$ cat config.mk
export PLATFORM = ihp-sg13g2
export DESIGN_NAME = store_buffer_flat
export DESIGN_NICKNAME = d
export VERILOG_FILES = /design/src/rtl/store_buffer_pkg.sv /design/src/rtl/store_buffer_if.sv /design/src/rtl/store_buffer_fifo.sv /design/src/rtl/store_buffer.sv /design/src/flat_wrapper.sv
export SDC_FILE = /design/constraint.sdc
export NUM_CORES = 1
export LEC_CHECK = 0
export ABC_AREA = 1
export BUFFER_PORTS_ARGS = -buffer_cell sg13g2_buf_1
export CAP_MARGIN = 10
export CORE_UTILIZATION = 25
export DETAILED_ROUTE_END_ITERATION = 8
export GPL_TIMING_DRIVEN = 0
export PLACE_DENSITY = 0.38
export REMOVE_ABC_BUFFERS = 1
export SYNTH_ARGS = -nofsm -noshare
export SYNTH_HDL_FRONTEND = slang
export SYNTH_SLANG_ARGS = --single-unit
export TNS_END_PERCENT = 50
$ cat constraint.sdc
create_clock -name clk -period 1.4 [get_ports clk]
set_clock_uncertainty 0.15 [all_clocks]
set_input_delay 0.07 -clock clk [delete_from_list [all_inputs] [get_ports clk]]
set_output_delay 0.07 -clock clk [all_outputs]
set_load 0.01 [all_outputs]
$ cat src/rtl/store_buffer_pkg.sv
// Shared types for the data-bus store buffer.
// Holds the dbus request/response payloads (reused unchanged from the core),
// the buffered store entry layout, drain FSM state encoding and default depth.
package store_buffer_pkg;

   localparam int unsigned SB_DEPTH = 4;
   localparam int unsigned ADDR_W   = 32;
   localparam int unsigned DATA_W   = 32;
   localparam int unsigned STRB_W   = 4;
   localparam int unsigned SIZE_W   = 3;

   typedef logic [SIZE_W-1:0] msize_t;

   typedef struct packed {
      logic              valid;
      logic [ADDR_W-1:0] addr;
      msize_t            size;
      logic [STRB_W-1:0] strobe;
      logic [DATA_W-1:0] data;
   } dbus_req_t;

   typedef struct packed {
      logic              addr_ok;
      logic              data_ok;
      logic [DATA_W-1:0] data;
   } dbus_resp_t;

   typedef struct packed {
      logic [ADDR_W-1:0] addr;
      msize_t            size;
      logic [STRB_W-1:0] strobe;
      logic [DATA_W-1:0] data;
   } sb_entry_t;

   typedef enum logic [2:0] {
      IDLE,
      S_REQ,
      S_WAIT,
      L_REQ,
      L_WAIT
   } sb_state_t;

   // Capture the store fields of a request into an entry.
   function automatic sb_entry_t req_to_entry(input dbus_req_t r);
      sb_entry_t e;
      e.addr   = r.addr;
      e.size   = r.size;
      e.strobe = r.strobe;
      e.data   = r.data;
      return e;
   endfunction

   // Turn a buffered entry back into a valid memory request.
   function automatic dbus_req_t entry_to_req(input sb_entry_t e);
      dbus_req_t r;
      r.valid  = 1'b1;
      r.addr   = e.addr;
      r.size   = e.size;
      r.strobe = e.strobe;
      r.data   = e.data;
      return r;
   endfunction

endpackage

$ cat src/rtl/store_buffer_if.sv
// Bus bundle around the store buffer.
//   creq  : MMU -> buffer request      cresp : buffer -> MMU response
//   dreq  : buffer -> memory request   dresp : memory -> buffer response
// Modport slave is the store buffer's view; master is the environment
// (MMU plus memory) driving it.
interface store_buffer_if;
   import store_buffer_pkg::*;

   dbus_req_t  creq;
   dbus_resp_t cresp;
   dbus_req_t  dreq;
   dbus_resp_t dresp;

   modport slave (
      input  creq,
      input  dresp,
      output cresp,
      output dreq
   );

   modport master (
      output creq,
      output dresp,
      input  cresp,
      input  dreq
   );

endinterface

$ cat src/rtl/store_buffer_fifo.sv
// Store entry storage for the store buffer: circular queue with head/tail
// pointers, occupancy count and per-entry valid bits.
// Ports: clk, reset (sync, active-high), push/push_entry, pop, head_entry,
// count, full, empty. With SB_LOAD_BYPASS_EN defined it also exposes a word
// address probe (probe_waddr -> probe_hit_c) compared against every valid entry.
module sb_fifo
   import store_buffer_pkg::*;
#(
   parameter int unsigned DEPTH = SB_DEPTH,
   parameter int unsigned CNT_W = $clog2(DEPTH) + 1
) (
   input  logic             clk,
   input  logic             reset,
   input  logic             push,
   input  sb_entry_t        push_entry,
   input  logic             pop,
   output sb_entry_t        head_entry,
   output logic [CNT_W-1:0] count,
   output logic             full,
   output logic             empty
`ifdef SB_LOAD_BYPASS_EN
   ,
   input  logic [ADDR_W-3:0] probe_waddr,
   output logic              probe_hit_c
`endif
);

   localparam int unsigned PTR_W = $clog2(DEPTH);

   sb_entry_t        mem_q [DEPTH];
   logic [DEPTH-1:0] valid_q;
   logic [PTR_W-1:0] head_q;
   logic [PTR_W-1:0] tail_q;
   logic [CNT_W-1:0] count_q;
   logic [DEPTH-1:0] push_mask;
   logic [DEPTH-1:0] pop_mask;

   // One-hot slot masks for the valid-bit update.
   always_comb begin
      push_mask         = '0;
      pop_mask          = '0;
      push_mask[tail_q] = push;
      pop_mask[head_q]  = pop;
   end

   // Pointers, count and valid bits; pointers wrap naturally (DEPTH is 2^n).
   always_ff @(posedge clk) begin
      if (reset) begin
         head_q  <= '0;
         tail_q  <= '0;
         count_q <= '0;
         valid_q <= '0;
      end else begin
         if (push) tail_q <= tail_q + PTR_W'(1);
         if (pop)  head_q <= head_q + PTR_W'(1);
         valid_q <= (valid_q & ~pop_mask) | push_mask;
         case ({push, pop})
            2'b10:   count_q <= count_q + CNT_W'(1);
            2'b01:   count_q <= count_q - CNT_W'(1);
            default: count_q <= count_q;
         endcase
      end
   end

   // Payload storage needs no reset; valid bits qualify it.
   always_ff @(posedge clk) begin
      if (push) mem_q[tail_q] <= push_entry;
   end

   assign head_entry = mem_q[head_q];
   assign count      = count_q;
   assign full       = (count_q == CNT_W'(DEPTH));
   assign empty      = (count_q == '0);

`ifdef SB_LOAD_BYPASS_EN
   // Word-address match of a load against every pending store.
   always_comb begin
      probe_hit_c = 1'b0;
      for (int i = 0; i < int'(DEPTH); i++) begin
         if (valid_q[PTR_W'(i)] && (mem_q[PTR_W'(i)].addr[ADDR_W-1:2] == probe_waddr))
            probe_hit_c = 1'b1;
      end
   end
`endif

endmodule

$ cat src/rtl/store_buffer.sv
// Posted-write store buffer between the MMU execute unit and the core dbus.
// Stores are acknowledged as soon as they are buffered; a drain FSM writes
// them to memory in order and also issues loads, ordered against stores.
// Ports: clk, reset (sync, active-high), bus (store_buffer_if.slave carrying
// creq/cresp/dreq/dresp), sb_empty, sb_full, sb_count.
// Optional: SB_LOAD_BYPASS_EN lets loads overtake pending stores to other
// word addresses; undefined keeps strict program order.
module store_buffer
   import store_buffer_pkg::*;
#(
   parameter  int unsigned DEPTH = SB_DEPTH,
   localparam int unsigned CNT_W = $clog2(DEPTH) + 1
) (
   input  logic             clk,
   input  logic             reset,
   store_buffer_if.slave    bus,
   output logic             sb_empty,
   output logic             sb_full,
   output logic [CNT_W-1:0] sb_count
);

   sb_state_t  state_q;
   dbus_req_t  dreq_q;
   dbus_resp_t cresp_c;
   sb_entry_t  head_entry;
   logic       fifo_empty;
   logic       is_store_c;
   logic       is_load_c;
   logic       push_c;
   logic       pop_c;
   logic       load_ok_c;

   assign is_store_c = bus.creq.valid && (bus.creq.strobe != '0);
   assign is_load_c  = bus.creq.valid && (bus.creq.strobe == '0);

   // Full is the registered count, so a same-cycle pop never frees a slot.
   assign push_c = is_store_c && !sb_full && !reset;
   assign pop_c  = ((state_q == S_REQ) && bus.dresp.addr_ok && bus.dresp.data_ok) ||
                   ((state_q == S_WAIT) && bus.dresp.data_ok);

`ifdef SB_LOAD_BYPASS_EN
   logic probe_hit_c;

   sb_fifo #(.DEPTH(DEPTH), .CNT_W(CNT_W)) u_fifo (
      .clk         (clk),
      .reset       (reset),
      .push        (push_c),
      .push_entry  (req_to_entry(bus.creq)),
      .pop         (pop_c),
      .head_entry  (head_entry),
      .count       (sb_count),
      .full        (sb_full),
      .empty       (fifo_empty),
      .probe_waddr (bus.creq.addr[ADDR_W-1:2]),
      .probe_hit_c (probe_hit_c)
   );

   assign load_ok_c = (state_q == IDLE) && !probe_hit_c;
`else
   sb_fifo #(.DEPTH(DEPTH), .CNT_W(CNT_W)) u_fifo (
      .clk        (clk),
      .reset      (reset),
      .push       (push_c),
      .push_entry (req_to_entry(bus.creq)),
      .pop        (pop_c),
      .head_entry (head_entry),
      .count      (sb_count),
      .full       (sb_full),
      .empty      (fifo_empty)
   );

   assign load_ok_c = (state_q == IDLE) && fifo_empty;
`endif

   // MMU response: zero-latency store ack, load handshake forwarded from memory.
   always_comb begin
      cresp_c = '0;
      if (!reset) begin
         if (push_c) begin
            cresp_c.addr_ok = 1'b1;
            cresp_c.data_ok = 1'b1;
         end
         if ((state_q == L_REQ) && bus.dresp.addr_ok)
            cresp_c.addr_ok = 1'b1;
         if (((state_q == L_REQ) && bus.dresp.addr_ok && bus.dresp.data_ok) ||
             ((state_q == L_WAIT) && bus.dresp.data_ok)) begin
            cresp_c.data_ok = 1'b1;
            cresp_c.data    = bus.dresp.data;
         end
      end
   end

   // Drain FSM with registered memory request; dreq drops once addr_ok is seen.
   always_ff @(posedge clk) begin
      if (reset) begin
         state_q <= IDLE;
         dreq_q  <= '0;
      end else begin
         case (state_q)
            IDLE: begin
               if (is_load_c && load_ok_c) begin
                  state_q <= L_REQ;
                  dreq_q  <= bus.creq;
               end else if (!fifo_empty) begin
                  state_q <= S_REQ;
                  dreq_q  <= entry_to_req(head_entry);
               end
            end
            S_REQ: begin
               if (bus.dresp.addr_ok) begin
                  dreq_q  <= '0;
                  state_q <= bus.dresp.data_ok ? IDLE : S_WAIT;
               end
            end
            S_WAIT: begin
               if (bus.dresp.data_ok) state_q <= IDLE;
            end
            L_REQ: begin
               if (bus.dresp.addr_ok) begin
                  dreq_q  <= '0;
                  state_q <= bus.dresp.data_ok ? IDLE : L_WAIT;
               end
            end
            L_WAIT: begin
               if (bus.dresp.data_ok) state_q <= IDLE;
            end
            default: begin
               state_q <= IDLE;
               dreq_q  <= '0;
            end
         endcase
      end
   end

   assign bus.dreq  = dreq_q;
   assign bus.cresp = cresp_c;
   assign sb_empty  = fifo_empty && (state_q == IDLE);

endmodule

$ cat src/flat_wrapper.sv
// flat-port wrapper written by rule: the top's interface ports become plain ports
module store_buffer_flat import store_buffer_pkg::*;
#(
   parameter  int unsigned DEPTH = SB_DEPTH,
   localparam int unsigned CNT_W = $clog2(DEPTH) + 1
)
  (clk, reset, sb_empty, sb_full, sb_count, bus_creq, bus_dresp, bus_cresp, bus_dreq);
  store_buffer_if bus_i ();
  input  logic clk;
  input  logic reset;
  output logic sb_empty;
  output logic sb_full;
  output logic [CNT_W-1:0] sb_count;
  input wire logic [$bits(bus_i.creq)-1:0] bus_creq;
  input wire logic [$bits(bus_i.dresp)-1:0] bus_dresp;
  output wire logic [$bits(bus_i.cresp)-1:0] bus_cresp;
  output wire logic [$bits(bus_i.dreq)-1:0] bus_dreq;
  assign bus_i.creq = bus_creq;
  assign bus_i.dresp = bus_dresp;
  assign bus_cresp = bus_i.cresp;
  assign bus_dreq = bus_i.dreq;
  store_buffer #(.DEPTH(DEPTH)) u_core (.clk(clk), .reset(reset), .bus(bus_i), .sb_empty(sb_empty), .sb_full(sb_full), .sb_count(sb_count));
endmodule
# Word level (Yosys, flattened, before mapping)
# Memories as Yosys holds them, arrays and structs flattened. A register that Yosys moved wholly into a read port is not among the register bits.
# Index checks and enable logic that the tools add are counted.
dict set report totals {
  regBits 82
  latchBits 0
  mem_bits_rw 284
  romBits 0
  in_bits 108
  out_inout_bits 111
  elab_cells 73
  n_memories 1
}
dict set report op_classes {
  addsub 4
  n_mul 0
  div 0
  magnitude_cmp 0
  n_eq_ne 12
  n_shift 0
  n_mux 21
  n_bitwise 1
  reduce_logical 25
}
# name words word_bits read_ports rd_ports_with_merged_regs wr line_no
set memory_table {}
lappend memory_table {u_core.u_fifo.mem_q 4 71 1 1 1 store_buffer_fifo.sv:30} ;# sb_entry_t mem_q [DEPTH];
# operator n
set op_table {}
lappend op_table {{72-bit two-way mux} 3}
lappend op_table {{72-bit case mux with 3 select lines} 1}
lappend op_table {{34-bit two-way mux} 1}
lappend op_table {{33-bit two-way mux} 1}
lappend op_table {{3-bit two-way mux} 6}
lappend op_table {{1-bit logical AND} 12}
lappend op_table {{3-bit case mux with 4 select lines} 1}
lappend op_table {{2-bit two-way mux} 4}
lappend op_table {{3-bit by 2-bit equality test with 1-bit output, second input constant} 2}
lappend op_table {{3-bit equality test, second input constant} 2}
lappend op_table {{3-bit logical NOT} 2}
lappend op_table {{3-bit case mux with 2 select lines} 1}
lappend op_table {{2-bit by 1-bit adder with 2-bit output, second input constant} 2}
lappend op_table {{4-bit logical NOT} 1}
lappend op_table {{2-bit by 1-bit != test with 1-bit output, second input constant} 2}
lappend op_table {{2-bit != test, second input constant} 2}
lappend op_table {{4-bit AND reduction} 1}
lappend op_table {{4-bit nonzero test} 1}
lappend op_table {{2-bit OR reduction} 2}
lappend op_table {{3-bit by 1-bit adder with 3-bit output, second input constant} 1}
lappend op_table {{3-bit by 1-bit equality test with 1-bit output, second input constant} 1}
lappend op_table {{1-bit two-way mux} 3}
lappend op_table {{3-bit != test, second input constant} 1}
lappend op_table {{3-bit AND reduction} 1}
lappend op_table {{other kinds (7)} 9}

# Depth between registers and ports, before layout
# Gate-level depths: netlist (run 1).
dict set report depth {
  ltp_word 7
  mapped_depth 13
  mapped_depth_nobuf 10
}

# Modules after synthesis
# A second synthesis (run 1) with hierarchy kept.
dict set report unflattened {
  hier_cells 2152
  hier_area_um2 35096.9
}
# mod instances cells_per_inst area_each_um2 seq_area_each_um2
set by_module_without_submodules {}
lappend by_module_without_submodules {sb_fifo 1 1445 25417.1 14353.7}
lappend by_module_without_submodules {store_buffer 1 707 9679.8 3674.2}

# Least setup slack after synthesis (run 1)
# OpenSTA, ideal clock, no wires.
dict set report synth_path {
  path_kind {register to register}
  startpoint {reg u_core.state_q[2]}
  endpoint {reg u_core.dreq_q (netlist bit u_core.bus.dreq[59])}
  setup_ns 0.128
  arrival_time_ns 1.047
  t_required_ns 1.122
  setup_slack_ns 0.075
  stages_incl_launch_ff 13
  path_buffers 5
  period_less_slack_ns 1.325
  cell_sequence {dfrbpq_1 -> buf_4 -> inv_2 -> nand3_1 -> nor2_2 -> buf_8 -> o21ai_1 -> nand3b_1 -> buf_8 -> buf_16 -> buf_16 -> nand2_2 -> a21oi_2}
}
dict set report synth_between {
  elab_chain_cells 5
  elab_cells_between_ends 15
  cone_classes {eq/ne: 6; mux: 2; bitwise: 1; reduce/logical: 6}
}
# element line_no
set synth_lines {}
lappend synth_lines {{start, declared} store_buffer.sv:22} ;# sb_state_t state_q;
lappend synth_lines {{start signal, assigned} store_buffer.sv:112} ;# state_q <= bus.dresp.data_ok ? IDLE : S_WAIT;
lappend synth_lines {{start signal, assigned} store_buffer.sv:121} ;# state_q <= bus.dresp.data_ok ? IDLE : L_WAIT;
lappend synth_lines {{3-bit logical NOT} {store_buffer.sv:72, store_buffer.sv:99}}
lappend synth_lines {{1-bit logical AND} store_buffer.sv:72} ;# assign load_ok_c = (state_q == IDLE) && fifo_empty;
lappend synth_lines {{1-bit logical AND} store_buffer.sv:101} ;# if (is_load_c && load_ok_c) begin
lappend synth_lines {{3-bit != test (no source line) or 72-bit two-way mux (tied branches)} n/a}
lappend synth_lines {{3-bit AND reduction (no source line) or 72-bit case mux with 3 select lines (tied branches)} n/a}
lappend synth_lines {{end signal, assigned} store_buffer.sv:103} ;# dreq_q <= bus.creq;
lappend synth_lines {{end signal, assigned} store_buffer.sv:106} ;# dreq_q <= entry_to_req(head_entry);
lappend synth_lines {{end, declared} store_buffer.sv:23} ;# dbus_req_t dreq_q;
# Several ways; a longest one is shown, not always the timed one.
# A chain may end at the register's enable or synchronous reset.

# Worst setup path in the final report (run 1)
dict set report layout_path {
  startpoint {reg u_core.state_q[2]}
  endpoint {reg u_core.dreq_q (netlist bit u_core.bus.dreq[67])}
}
# Same word-level chain as after synthesis.

==> flow_metrics.tcl, run 1 <==
set metrics [dict create \
    clock-root-buffer "buf_16" \
    tritoncts "built" \
    die-width_um 401.0 \
    gpl.final_weighted_congestion 0.4873 \
    unrepaired_setup_endpoints_after_global_routing "yes" \
    grt_first_pass_wirelength_um 134000 \
    worstSkewPairLatency_ps 290 \
    ff_to_ff_path_depth 15 \
    yosys_warnings 1 \
    share_of_the_cycle_needed_by_the_critical_path_after_routing_pct 114.7 \
    worstPathMaxFanout 8 \
    max_slew_margin_pct 85.29 \
    synth-compound-area-share_pct 17.79 \
    crit_path_end_kind "flip-flop" \
    timing.setup.tns_ps -39980 \
    register_to_register_setup_slack_ps -210 \
    max_freq_ghz 0.6225 \
    via_count 16380 \
    top_level_ports 219 \
    buffer_ports.inserted 218 \
    p_leak_nw 5610 \
    yosys.area_share.simple_pct 18.68 \
    drt_pre_antenna_iters 4 \
    hp-start "bus_dresp[33]" \
    ys_seq_area_share_pct 53.83 \
    hold_class "input port to flip-flop" \
    hold_endpoint "u_core.state_q[2]" \
    wire_per_inst_um 30.35 \
    final_net_count 3158 \
    vias_in_the_first_global_route 17510 \
    crit_path_start_kind "flip-flop" \
    nWellTaps 0 \
    gr-usage-all-layers_pct 7.351 \
    cts_num_sinks 368 \
    drive_gt1_share_pct 20.33 \
    ys_seq_elements 368 \
    synth.mux.area_fraction_pct 0 \
    critical_path.n_buffers_inverters 8 \
    avgSynthCellArea_um2 15.57 \
    clkSlewWorstSetupHoldPaths_ps 30 \
    final_max_slew_viol_count 0 \
    worstHoldPathCells 6 \
    syn-instance-count 2151 \
    regToRegStartpoint "u_core.state_q[2]" \
    detail_route.iter0.violations 544 \
    antenna_found_initial 0 \
    die_ar_um2 160800 \
    synth-xor-area-share_pct 0.04334 \
    detail_route.vias_per_cell 5.371 \
    detailroute.wirelength.metal4_um 809 \
    drt-total-wl_um 92580 \
    rows 96 \
    worst_slew_pin_slew_ps 368.7 \
    core_area_um2 132600 \
    number_of_inserted_diodes 0 \
    cp_cell_sequence "inv_2 > nand3_1 > nor2_2 > buf_8 > buf_16 > buf_8 > nand2_2 > buf_8 > buf_16 > buf_16 > buf_16 > nand2_1 > nand2_2 > nand2_1 > a21oi_2" \
    timing.rr.end "u_core.bus.dreq[67]" \
    worst_hold_slack_ps 51.81 \
    highest_metal_used "Metal4" \
    failing_checks "setup timing" \
    pwr_density_cell_nw_per_um2 881.3 \
    route.detailed.drc 0 \
    critical_path.most_common_cell "buf_16" \
    final_area_um2 48390 \
    cts_inserted_buffers 55 \
    max-cap-violations 0 \
    final_hold_viol_count 0 \
    fin_crit_ps 1606 \
    final_core_util_pct 36.51 \
    wl_metal3_um 44500 \
    status "complete, but fails checks" \
    cp_data_required_time_ps 1410 \
    global_route.overflow_total 0 \
    initial_utilization_pct 25.27 \
    yosys.cell_types.count 25 \
    ir_drop_mv 47.68 \
    chipHeight_um 401.0 \
    worstSetupPathType "flip-flop to flip-flop" \
    worst_path_largest_cell_delay_ps 190 \
    synth_comb_area_leader "simple AND/OR/NAND/NOR gates" \
    ctsLongestPathBuffers 3 \
    pin_count_of_the_biggest_net_entering_global_routing 9 \
    cts_htree_levels 3 \
    layout-area-overhead-vs-synth_pct 44.48 \
    ant_nets 0 \
    timing.final.ws_setup_ps -206.4 \
    startpoint "u_core.state_q[2]" \
    metal2Wirelength_um 47270 \
    fanout_violations 0 \
    worst_path_dominant_cell_family "buffers and inverters" \
    timing.critical_path.slowest_stage_cell "dfrbpq_2" \
    synth.cell_area_um2 33490 \
    setup_viol 368 \
    cp_data_arrival_time_ps 1620 \
    postPlaceCellArea_um2 37240 \
    dpl.hpwl_um 69420 \
]
==> layout make-up <==
class	count	area, um2
multi-input combinational	1457	13030
timing repair buffer	642	11140
clock buffer	57	2586
tie	368	2671
fill	8493	84160
inverter	158	923.5
sequential	368	18040
==> state kept, by name (all words and copies together), names as in the netlist, named ones only <==
register	count
u_core.u_fifo.count	3
u_core.u_fifo.mem_q	284
u_core.u_fifo.head_q	2
u_core.state_q	3
u_core.u_fifo.tail_q	2
u_core.bus.dreq	72
==> what timing repair did <==
item	in CTS	in global routing
endpoints found under the hold margin	360	0
resized for setup	702	269
endpoints found under the setup margin	398	380
hold buffers	75	0
setup buffers	91	44
pin swaps	86	48
==> worst max path at each step <==
stage,to,depth (start not counted)
floorplan,u_core.bus.dreq[10],7
detailed placement,u_core.bus.dreq[9],14
CTS,u_core.bus.dreq[65],14
global placement,u_core.bus.dreq[52],9
finish,u_core.bus.dreq[67],15
global route,u_core.bus.dreq[65],14
==> metrics by stage <==
step / power (mW) / instances / setup WS (ps)
2_1_floorplan: 23.12 / 2351 / -3260
3_3_place_gp: 23.10 / 2569 / -9487
3_5_place_dp: 27.93 / 2825 / -1985
4_1_cts: 42.34 / 3038 / -265.4
5_1_grt: 44.90 / 3050 / -360.5
6_report: 42.65 / 3050 / -206.4
==> Yosys cell counts <==
| cell | number | share of area [%] |
|---|---|---|
| inv_4 | 1 | 0.033 |
| nand3_1 | 85 | 2.3 |
| tiehi | 1 | 0.022 |
| buf_2 | 52 | 1.4 |
| buf_8 | 44 | 3.1 |
| nor3_1 | 5 | 0.14 |
| o21ai_1 | 501 | 14 |
| buf_4 | 19 | 0.82 |
| a21oi_2 | 23 | 1.0 |
| inv_1 | 152 | 2.5 |
| nand2b_1 | 2 | 0.054 |
| nand2_1 | 559 | 12 |
| xnor2_1 | 1 | 0.043 |
| nand2_2 | 26 | 0.85 |
| buf_1 | 47 | 1.0 |
| inv_2 | 5 | 0.11 |
| nand3b_1 | 1 | 0.038 |
| dfrbpq_1 | 368 | 54 |
| nor2_1 | 93 | 2.0 |
| nor2b_2 | 2 | 0.076 |
| a21oi_1 | 119 | 3.2 |
| nor2_2 | 3 | 0.098 |
| and2_1 | 1 | 0.027 |
| nor2b_1 | 36 | 0.98 |
| buf_16 | 5 | 0.68 |
==> tightest hold or removal path: stages <==
cell,delay (ps)
buf_1,60
nand3_1,60
buf_1,70
buf_2,70
nand2b_1,70
a21oi_1,50
==> where the power goes <==
part | switching [mW] | internal [mW] | total (mW)
Sequential | 0.950 | 18.1 | 19.1
Combinational | 7.19 | 7.09 | 14.3
Clock | 3.33 | 5.92 | 9.26
==> cell families (layout without fill, tap and decap cells) <==
kind of cell | Yosys count | after routing
buffers and inverters | 325 | 857
other | 1 | 368
XOR/XNOR | 1 | 1
AND/OR/NAND/NOR | 813 | 813
AO/OA/AOI/OAI | 643 | 643
flip-flops | 368 | 368
==> cells in the final DEF, fill, tap and decap left out, drive strengths merged <==
master and count:
a21oi 142, nor2 96, nor2b 38, nand2 585
nor3 5, dlygate4sd3 74, xnor2 1, o21ai 501
inv 158, nand2b 2, nand3b 1, and2 1
dfrbpq 368, tiehi 368, nand3 85, buf 625
==> routing by layer <==
layer / track usage [%] / vias to the layer above
Metal5: 0 / -
Metal2: 16.65 / 7506
Metal4: 0.03383 / 0
Metal3: 12.98 / 114
Metal1: - / 8761
Power figures use the tool's default switching activity.
==> run 2, diff against run 1 <==
MAX_ROUTING_LAYER = Metal4   (was unset)
PLACE_DENSITY = 0.37   (was 0.38)
clock period = 1.9 ns   (was 1.4 ns; I/O delays follow)
==> run 2 against run 1 <==
  * The run now ends clean
  * Clock power down 26%
  * Die area did not move
  * Cell count down 2.7%
  * First-iteration DRC count grew 20%
  * Total power decreased by 34%
  * Non-clock buffer count decreased by 83
  * Combinational power down 49%
  * Cell area decreased by 13%
  * Via count down 1.9%
  * Critical path type is now input port to flip-flop
==> flow_metrics.tcl, run 2 (synthesis gave the netlist of run 1 again) <==
set metrics [dict create \
    final_cells 2967 \
    initial_utilization_pct 25.27 \
    p_leak_nw 5833 \
    cellInternalPower_mw 20.49 \
    p_clk_share_pct 24.3 \
    largest_register_ffs 284 \
    worstSkewPairLatency_ps 290 \
    clkSlewWorstSetupHoldPaths_ps 30 \
    final_net_count 3075 \
    detail_route.iter0.violations 652 \
    rows 96 \
    detailroute.wirelength.metal4_um 880 \
    route.detailed.drc 0 \
    vias_in_the_first_global_route 17240 \
    net_switching_power_mw 7.701 \
    buffer_ports.inserted 218 \
    cp_data_arrival_time_ps 1830 \
    tritoncts "built" \
    ctsLongestPathBuffers 3 \
    p_seq_share_pct 49.7 \
    setup_viol 0 \
    register_to_register_setup_slack_ps 140 \
    drt-total-wl_um 90610 \
    nWellTaps 0 \
    cts_htree_levels 3 \
    fin_crit_ps 1827 \
    placed_cells 2821 \
    detail_route.vias_per_cell 5.417 \
    grt_first_pass_wirelength_um 132300 \
    gpl.final_weighted_congestion 0.5961 \
    core_area_um2 132600 \
    worst_path_largest_cell_delay_ps 190 \
    regToRegStartpoint "u_core.state_q[1]" \
    fanout_violations 0 \
    timing.critical_path.slowest_stage_cell "buf_1" \
    wl_metal3_um 42160 \
    hp-start "reset" \
    ff_to_ff_path_depth 11 \
    cts_inserted_buffers 55 \
    max_slew_margin_pct 82.67 \
    crit_path_start_kind "input port" \
    power.share.combinational_pct 26.0 \
    crit_path_end_kind "flip-flop" \
    unrepaired_setup_endpoints_after_global_routing "yes" \
    antenna_found_initial 1 \
    register_name_with_the_most_flops "u_core.u_fifo.mem_q" \
    final_hold_viol_count 0 \
    timing.setup.tns_ps 0 \
    hold_class "input port to flip-flop" \
    critical_path.most_common_cell "buf_2" \
    die-width_um 401.0 \
    dpl.hpwl_um 69240 \
    layout.cells.most_common "nand2_1" \
    via_count 16070 \
    timing.rr.end "u_core.bus.dreq[23]" \
    hold_endpoint "u_core.bus.dreq[46]" \
    drive_gt1_share_pct 8.763 \
    pin_count_of_the_biggest_net_entering_global_routing 9 \
    layout_common_cells "554 x nand2_1, 501 x o21ai_1, 368 x tiehi" \
    cp_cell_sequence "buf_2 > buf_8 > buf_2 > buf_4 > nor2_1 > nand3_1 > buf_1 > nor2b_2 > nand2_2 > buf_1 > buf_2 > buf_2 > o21ai_1" \
    clock-root-buffer "buf_16" \
    drt_pre_antenna_iters 5 \
    gr-usage-all-layers_pct 10.03 \
    worst_slew_pin_slew_ps 434.4 \
    chipHeight_um 401.0 \
    ant_nets 0 \
    layout-area-overhead-vs-synth_pct 25.16 \
    worstSetupPathType "input port to flip-flop" \
    global_route.overflow_total 0 \
    worst_hold_slack_ps 8.698 \
    switching_share_pct 27.31 \
    cts_num_sinks 368 \
    worstHoldPathCells 3 \
    cp_data_required_time_ps 1900 \
    ir_drop_mv 21.37 \
    worstPathMaxFanout 8 \
    metal2Wirelength_um 47570 \
    status "finished, final reports clean" \
    share_of_the_cycle_needed_by_the_critical_path_after_routing_pct 96.18 \
    pwr_density_cell_nw_per_um2 672.7 \
    critical_path.n_buffers_inverters 8 \
    top_level_ports 219 \
    die_ar_um2 160800 \
    max_freq_ghz 0.5472 \
    startpoint "reset" \
    final_max_slew_viol_count 0 \
    number_of_inserted_diodes 0 \
    max-cap-violations 0 \
    wire_per_inst_um 30.54 \
    worst_path_dominant_cell_family "buffers and inverters" \
]
[run 2: cell types whose count changed in the layout (fill, tap and decap cells not counted), moves of 11 or more]
cell,previous run,this run
buf_16,170,57
buf_2,86,75
nor2b_1,15,36
nand2_2,154,31
buf_1,274,352
a21oi_1,80,119
a21oi_2,62,23
buf_8,73,22
nor2b_2,23,2
buf_4,22,35
nand2_1,431,554
[run 2: routing by layer]
metal | part of all wire (%) | GRT usage, % | up-vias
Metal1 | - | - | 8574
Metal2 | 52 | 17.23 | 7363
Metal3 | 47 | 12.32 | 136
Metal4 | 0.97 | 0 | 0
Metal5 | 0 | - | -
[run 2: cell type report]
type	instances	area, um2
Fill cell	8978	90630
Multi-Input combinational cell	1457	12260
Tie cell	368	2671
Sequential cell	368	18030
Clock buffer	57	2586
Timing Repair Buffer	559	5487
Inverter	158	889.1
[run 2: worst min-delay path, stage by stage]
cell	delay, ps
buf_2	150
buf_8	130
a21oi_1	30
[run 2: power by group through the flow]
stage | Sequential [mW] | Combinational, mW | Clock, mW
finish | 14.0 | 7.32 | 6.86
global route | 14.2 | 8.38 | 7.27
CTS | 14.0 | 7.28 | 6.97
detailed placement | 14.1 | 6.55 | 0
global placement | 13.7 | 4.24 | 0
floorplan | 14.1 | 3.27 | 0
[run 2: through the flow]
stage               util (%)  power (mW)  setup WS (ps)  cell area, um2
floorplan                  -       17.36          -2760           33800
global placement       26.69       17.90          -9140           35380
detailed placement     28.07       20.65          -1495           37210
CTS                    31.40       28.28         -25.04           41620
global route           31.63       29.83         -26.25           41920
finish                 31.63       28.20          72.50           41920
[run 2: worst max-delay path by stage]
stage,endpoint,slack [ps],depth (start not counted)
global route,u_core.bus.dreq[13],-30,13
CTS,bus_cresp[33],-30,17
finish,u_core.u_fifo.mem_q[3][46],70,13
detailed placement,u_core.u_fifo.mem_q[0][1],-1490,17
floorplan,u_core.bus.dreq[10],-2760,7
global placement,u_core.bus.dreq[13],-9140,9
[run 2: timing repair]
item,4_1_cts,5_1_grt
hold buffers,75,0
hold endpoints to repair,358,0
endpoints found under the setup margin,394,229
resized for setup,140,70
pin swaps,9,5
setup buffers,19,7
==> run 3, diff against run 2 <==
ABC_AREA = unset   (was 1)
==> run 3 against run 2 <==
  * Critical path depth is 5 lower
  * Sequential power rose by 4%
  * Sequential share of layout area up 3.7 points
  * First-iteration DRC count shrank 45%
  * Count of clock-buffer cells in the layout unchanged
  * Register-to-register slack barely moved
  * Cell area shrank 7.8%
  * Critical path type is now flip-flop to flip-flop
  * Largest cell class unchanged
==> flow_metrics.tcl, run 3 <==
set metrics [dict create \
    regToRegStartpoint "u_core.u_fifo.count[2]" \
    tritoncts "built" \
    layout.cells.most_common "tiehi" \
    layout-area-overhead-vs-synth_pct 26.43 \
    drive_gt1_share_pct 8.399 \
    synth.cell_area_um2 30550 \
    ys_seq_area_share_pct 59.01 \
    worst_path_dominant_cell_family "simple AND/OR/NAND/NOR gates" \
    timing.rr.end "u_core.bus.dreq[30]" \
    unrepaired_setup_endpoints_after_global_routing "no" \
    ctsLongestPathBuffers 3 \
    critical_path.n_buffers_inverters 3 \
    route.detailed.drc 0 \
    multi_input_area_um2 11100 \
    netlist_top_cells_area "dfrbpq_1 59%, mux2_1 17%, mux4_1 8.9%, a21o_1 3.0%, a22oi_1 2.4%" \
    setup_viol 0 \
    p_leak_nw 5415 \
    max_slew_margin_pct 83.83 \
    pin_count_of_the_biggest_net_entering_global_routing 9 \
    via_count 10560 \
    crit_path_end_kind "flip-flop" \
    grt_first_pass_wirelength_um 100900 \
    cp_cell_sequence "nor3_2 > and4_2 > buf_2 > buf_4 > buf_2 > a22oi_1 > nor2_1 > a21o_1" \
    clkSlewWorstSetupHoldPaths_ps 30 \
    core_area_um2 121400 \
    crit_path_start_kind "flip-flop" \
    nWellTaps 0 \
    ff_latch_area_um2 18030 \
    cp_data_arrival_time_ps 1770 \
    gpl.final_weighted_congestion 0.7231 \
    fillCellCount 7746 \
    timing.final.ws_setup_ps 148.7 \
    critical_path.most_common_cell "buf_2" \
    worstHoldPathCells 5 \
    final_net_count 2013 \
    final_max_slew_viol_count 0 \
    die-width_um 384.6 \
    clock-root-buffer "buf_16" \
    antenna_found_initial 0 \
    initial_utilization_pct 25.18 \
    hold_endpoint "u_core.state_q[1]" \
    number_of_inserted_diodes 0 \
    cts_num_sinks 368 \
    status "finished, final reports clean" \
    netlist.top_cell.by_area "dfrbpq_1" \
    syn-instance-count 1144 \
    hold_class "input port to flip-flop" \
    wire_per_inst_um 36.58 \
    drt_pre_antenna_iters 4 \
    fin_crit_ps 1751 \
    cts_inserted_buffers 55 \
    share_of_the_cycle_needed_by_the_critical_path_after_routing_pct 92.17 \
    worst_slew_pin_slew_ps 405.4 \
    yosys-top-cells-count "368 x dfrbpq_1, 284 x mux2_1, 80 x nor2_1, 72 x a21o_1, 71 x mux4_1" \
    ys_seq_elements 368 \
    chipHeight_um 384.6 \
    ant_nets 0 \
    worstSetupPathType "flip-flop to flip-flop" \
    synth.top_cell.area_share_pct 59.01 \
    rows 92 \
    final_hold_viol_count 0 \
    largest_register_ffs 284 \
    synth-main-ff-cell "dfrbpq_1" \
    worst_path_largest_cell_delay_ps 260 \
    max_freq_ghz 0.5710 \
    fanout_violations 0 \
    ir_drop_mv 7.766 \
    avgSynthCellArea_um2 26.71 \
    synthMostInstantiatedCell "dfrbpq_1" \
    global_route.overflow_total 0 \
    yosys.cell_types.count 35 \
    worstPathMaxFanout 8 \
    die_ar_um2 147900 \
    top_level_ports 219 \
    worstSkewPairLatency_ps 290 \
    timing.critical_path.slowest_stage_cell "and4_2" \
    ff_to_ff_path_depth 8 \
    detail_route.vias_per_cell 5.545 \
    buffer_ports.inserted 218 \
    hp-start "bus_creq[71]" \
    layout_common_cells "368 x tiehi, 366 x dfrbpq_1, 284 x mux2_1" \
    dpl.hpwl_um 50640 \
    max-cap-violations 0 \
    drt-total-wl_um 69690 \
    register_to_register_setup_slack_ps 150 \
    vias_in_the_first_global_route 12410 \
    cp_data_required_time_ps 1920 \
    cts_htree_levels 3 \
    yosys_warnings 1 \
    timing.setup.tns_ps 0 \
    setup_slack_after_placement_ps -989.0 \
    gr-usage-all-layers_pct 8.462 \
    register_name_with_the_most_flops "u_core.u_fifo.mem_q" \
    detail_route.iter0.violations 360 \
    pwr_density_cell_nw_per_um2 702.2 \
]
==> run 3: per-layer routing <==
layer	wire [um]	up-vias	track usage, %
Metal5	0	-	-
Metal4	330	0	0
Metal3	36290	35	11.65
Metal1	-	5725	-
Metal2	33070	4804	12.94
==> run 3: where the power goes <==
group	switching [mW]	internal, mW
clock network	2.42	4.36
logic	2.75	2.96
registers	0.757	13.9
==> run 3: worst max path at each step <==
stage,slack (ps),endpoint,from,cells after the start
2_1_floorplan,-1650,u_core.u_fifo.mem_q[2][0],u_core.u_fifo.count[1],4
3_3_place_gp,-4900,u_core.u_fifo.mem_q[3][67],reset,5
3_5_place_dp,-990,u_core.bus.dreq[2],u_core.state_q[0],11
4_1_cts,3,u_core.bus.dreq[62],u_core.state_q[0],11
5_1_grt,0.5,u_core.bus.dreq[30],u_core.u_fifo.count[2],8
6_report,150,u_core.bus.dreq[30],u_core.u_fifo.count[2],8
==> run 3: layout make-up <==
cell class	count	area share, %
Timing Repair Buffer	433	10.91
Clock buffer	57	6.693
Inverter	5	0.08454
Multi-Input combinational cell	674	28.73
Tie cell	368	6.914
Sequential cell	368	46.68
==> run 3: cell families after synthesis <==
logic type	count (synthesis)	share of synthesized area (%)
other	1	0.02375
AOI/OAI and AO/OA	156	5.913
DFF	368	59.01
buffers and inverters	101	4.727
and+or+nand+nor	158	4.371
xor gates and xnor gates	5	0.2375
muxes	355	25.72
==> run 3: worst register-to-register path: stages, from the launching register on <==
cell and delay [ps]:
dfrbpq_1 240, nor3_2 160, and4_2 260, buf_2 150, buf_4 160, buf_2 190
a22oi_1 110, nor2_1 110, a21o_1 100
==> run 3: stage by stage <==
stage               instance area [um2]  util [%]  cells  power (mW)  hold WS, ps
detailed placement                34320     28.28   1761       20.27        149.7
floorplan                         31810         -   1415       18.29       -2.283
global placement                  33390     27.51   1633       20.06        147.0
CTS                               38530     31.75   1905       27.43        3.773
finish                            38630     31.83   1905       27.12        75.23
global route                      38630     31.83   1905       28.46        40.18
==> run 3: what timing repair did <==
item / in CTS / in global routing
setup buffers: 11 / 1
pin swaps: 3 / 2
gates resized for setup: 91 / 32
endpoints found under the setup margin: 366 / 257
hold endpoints to repair: 360 / 0
hold buffers: 79 / 0
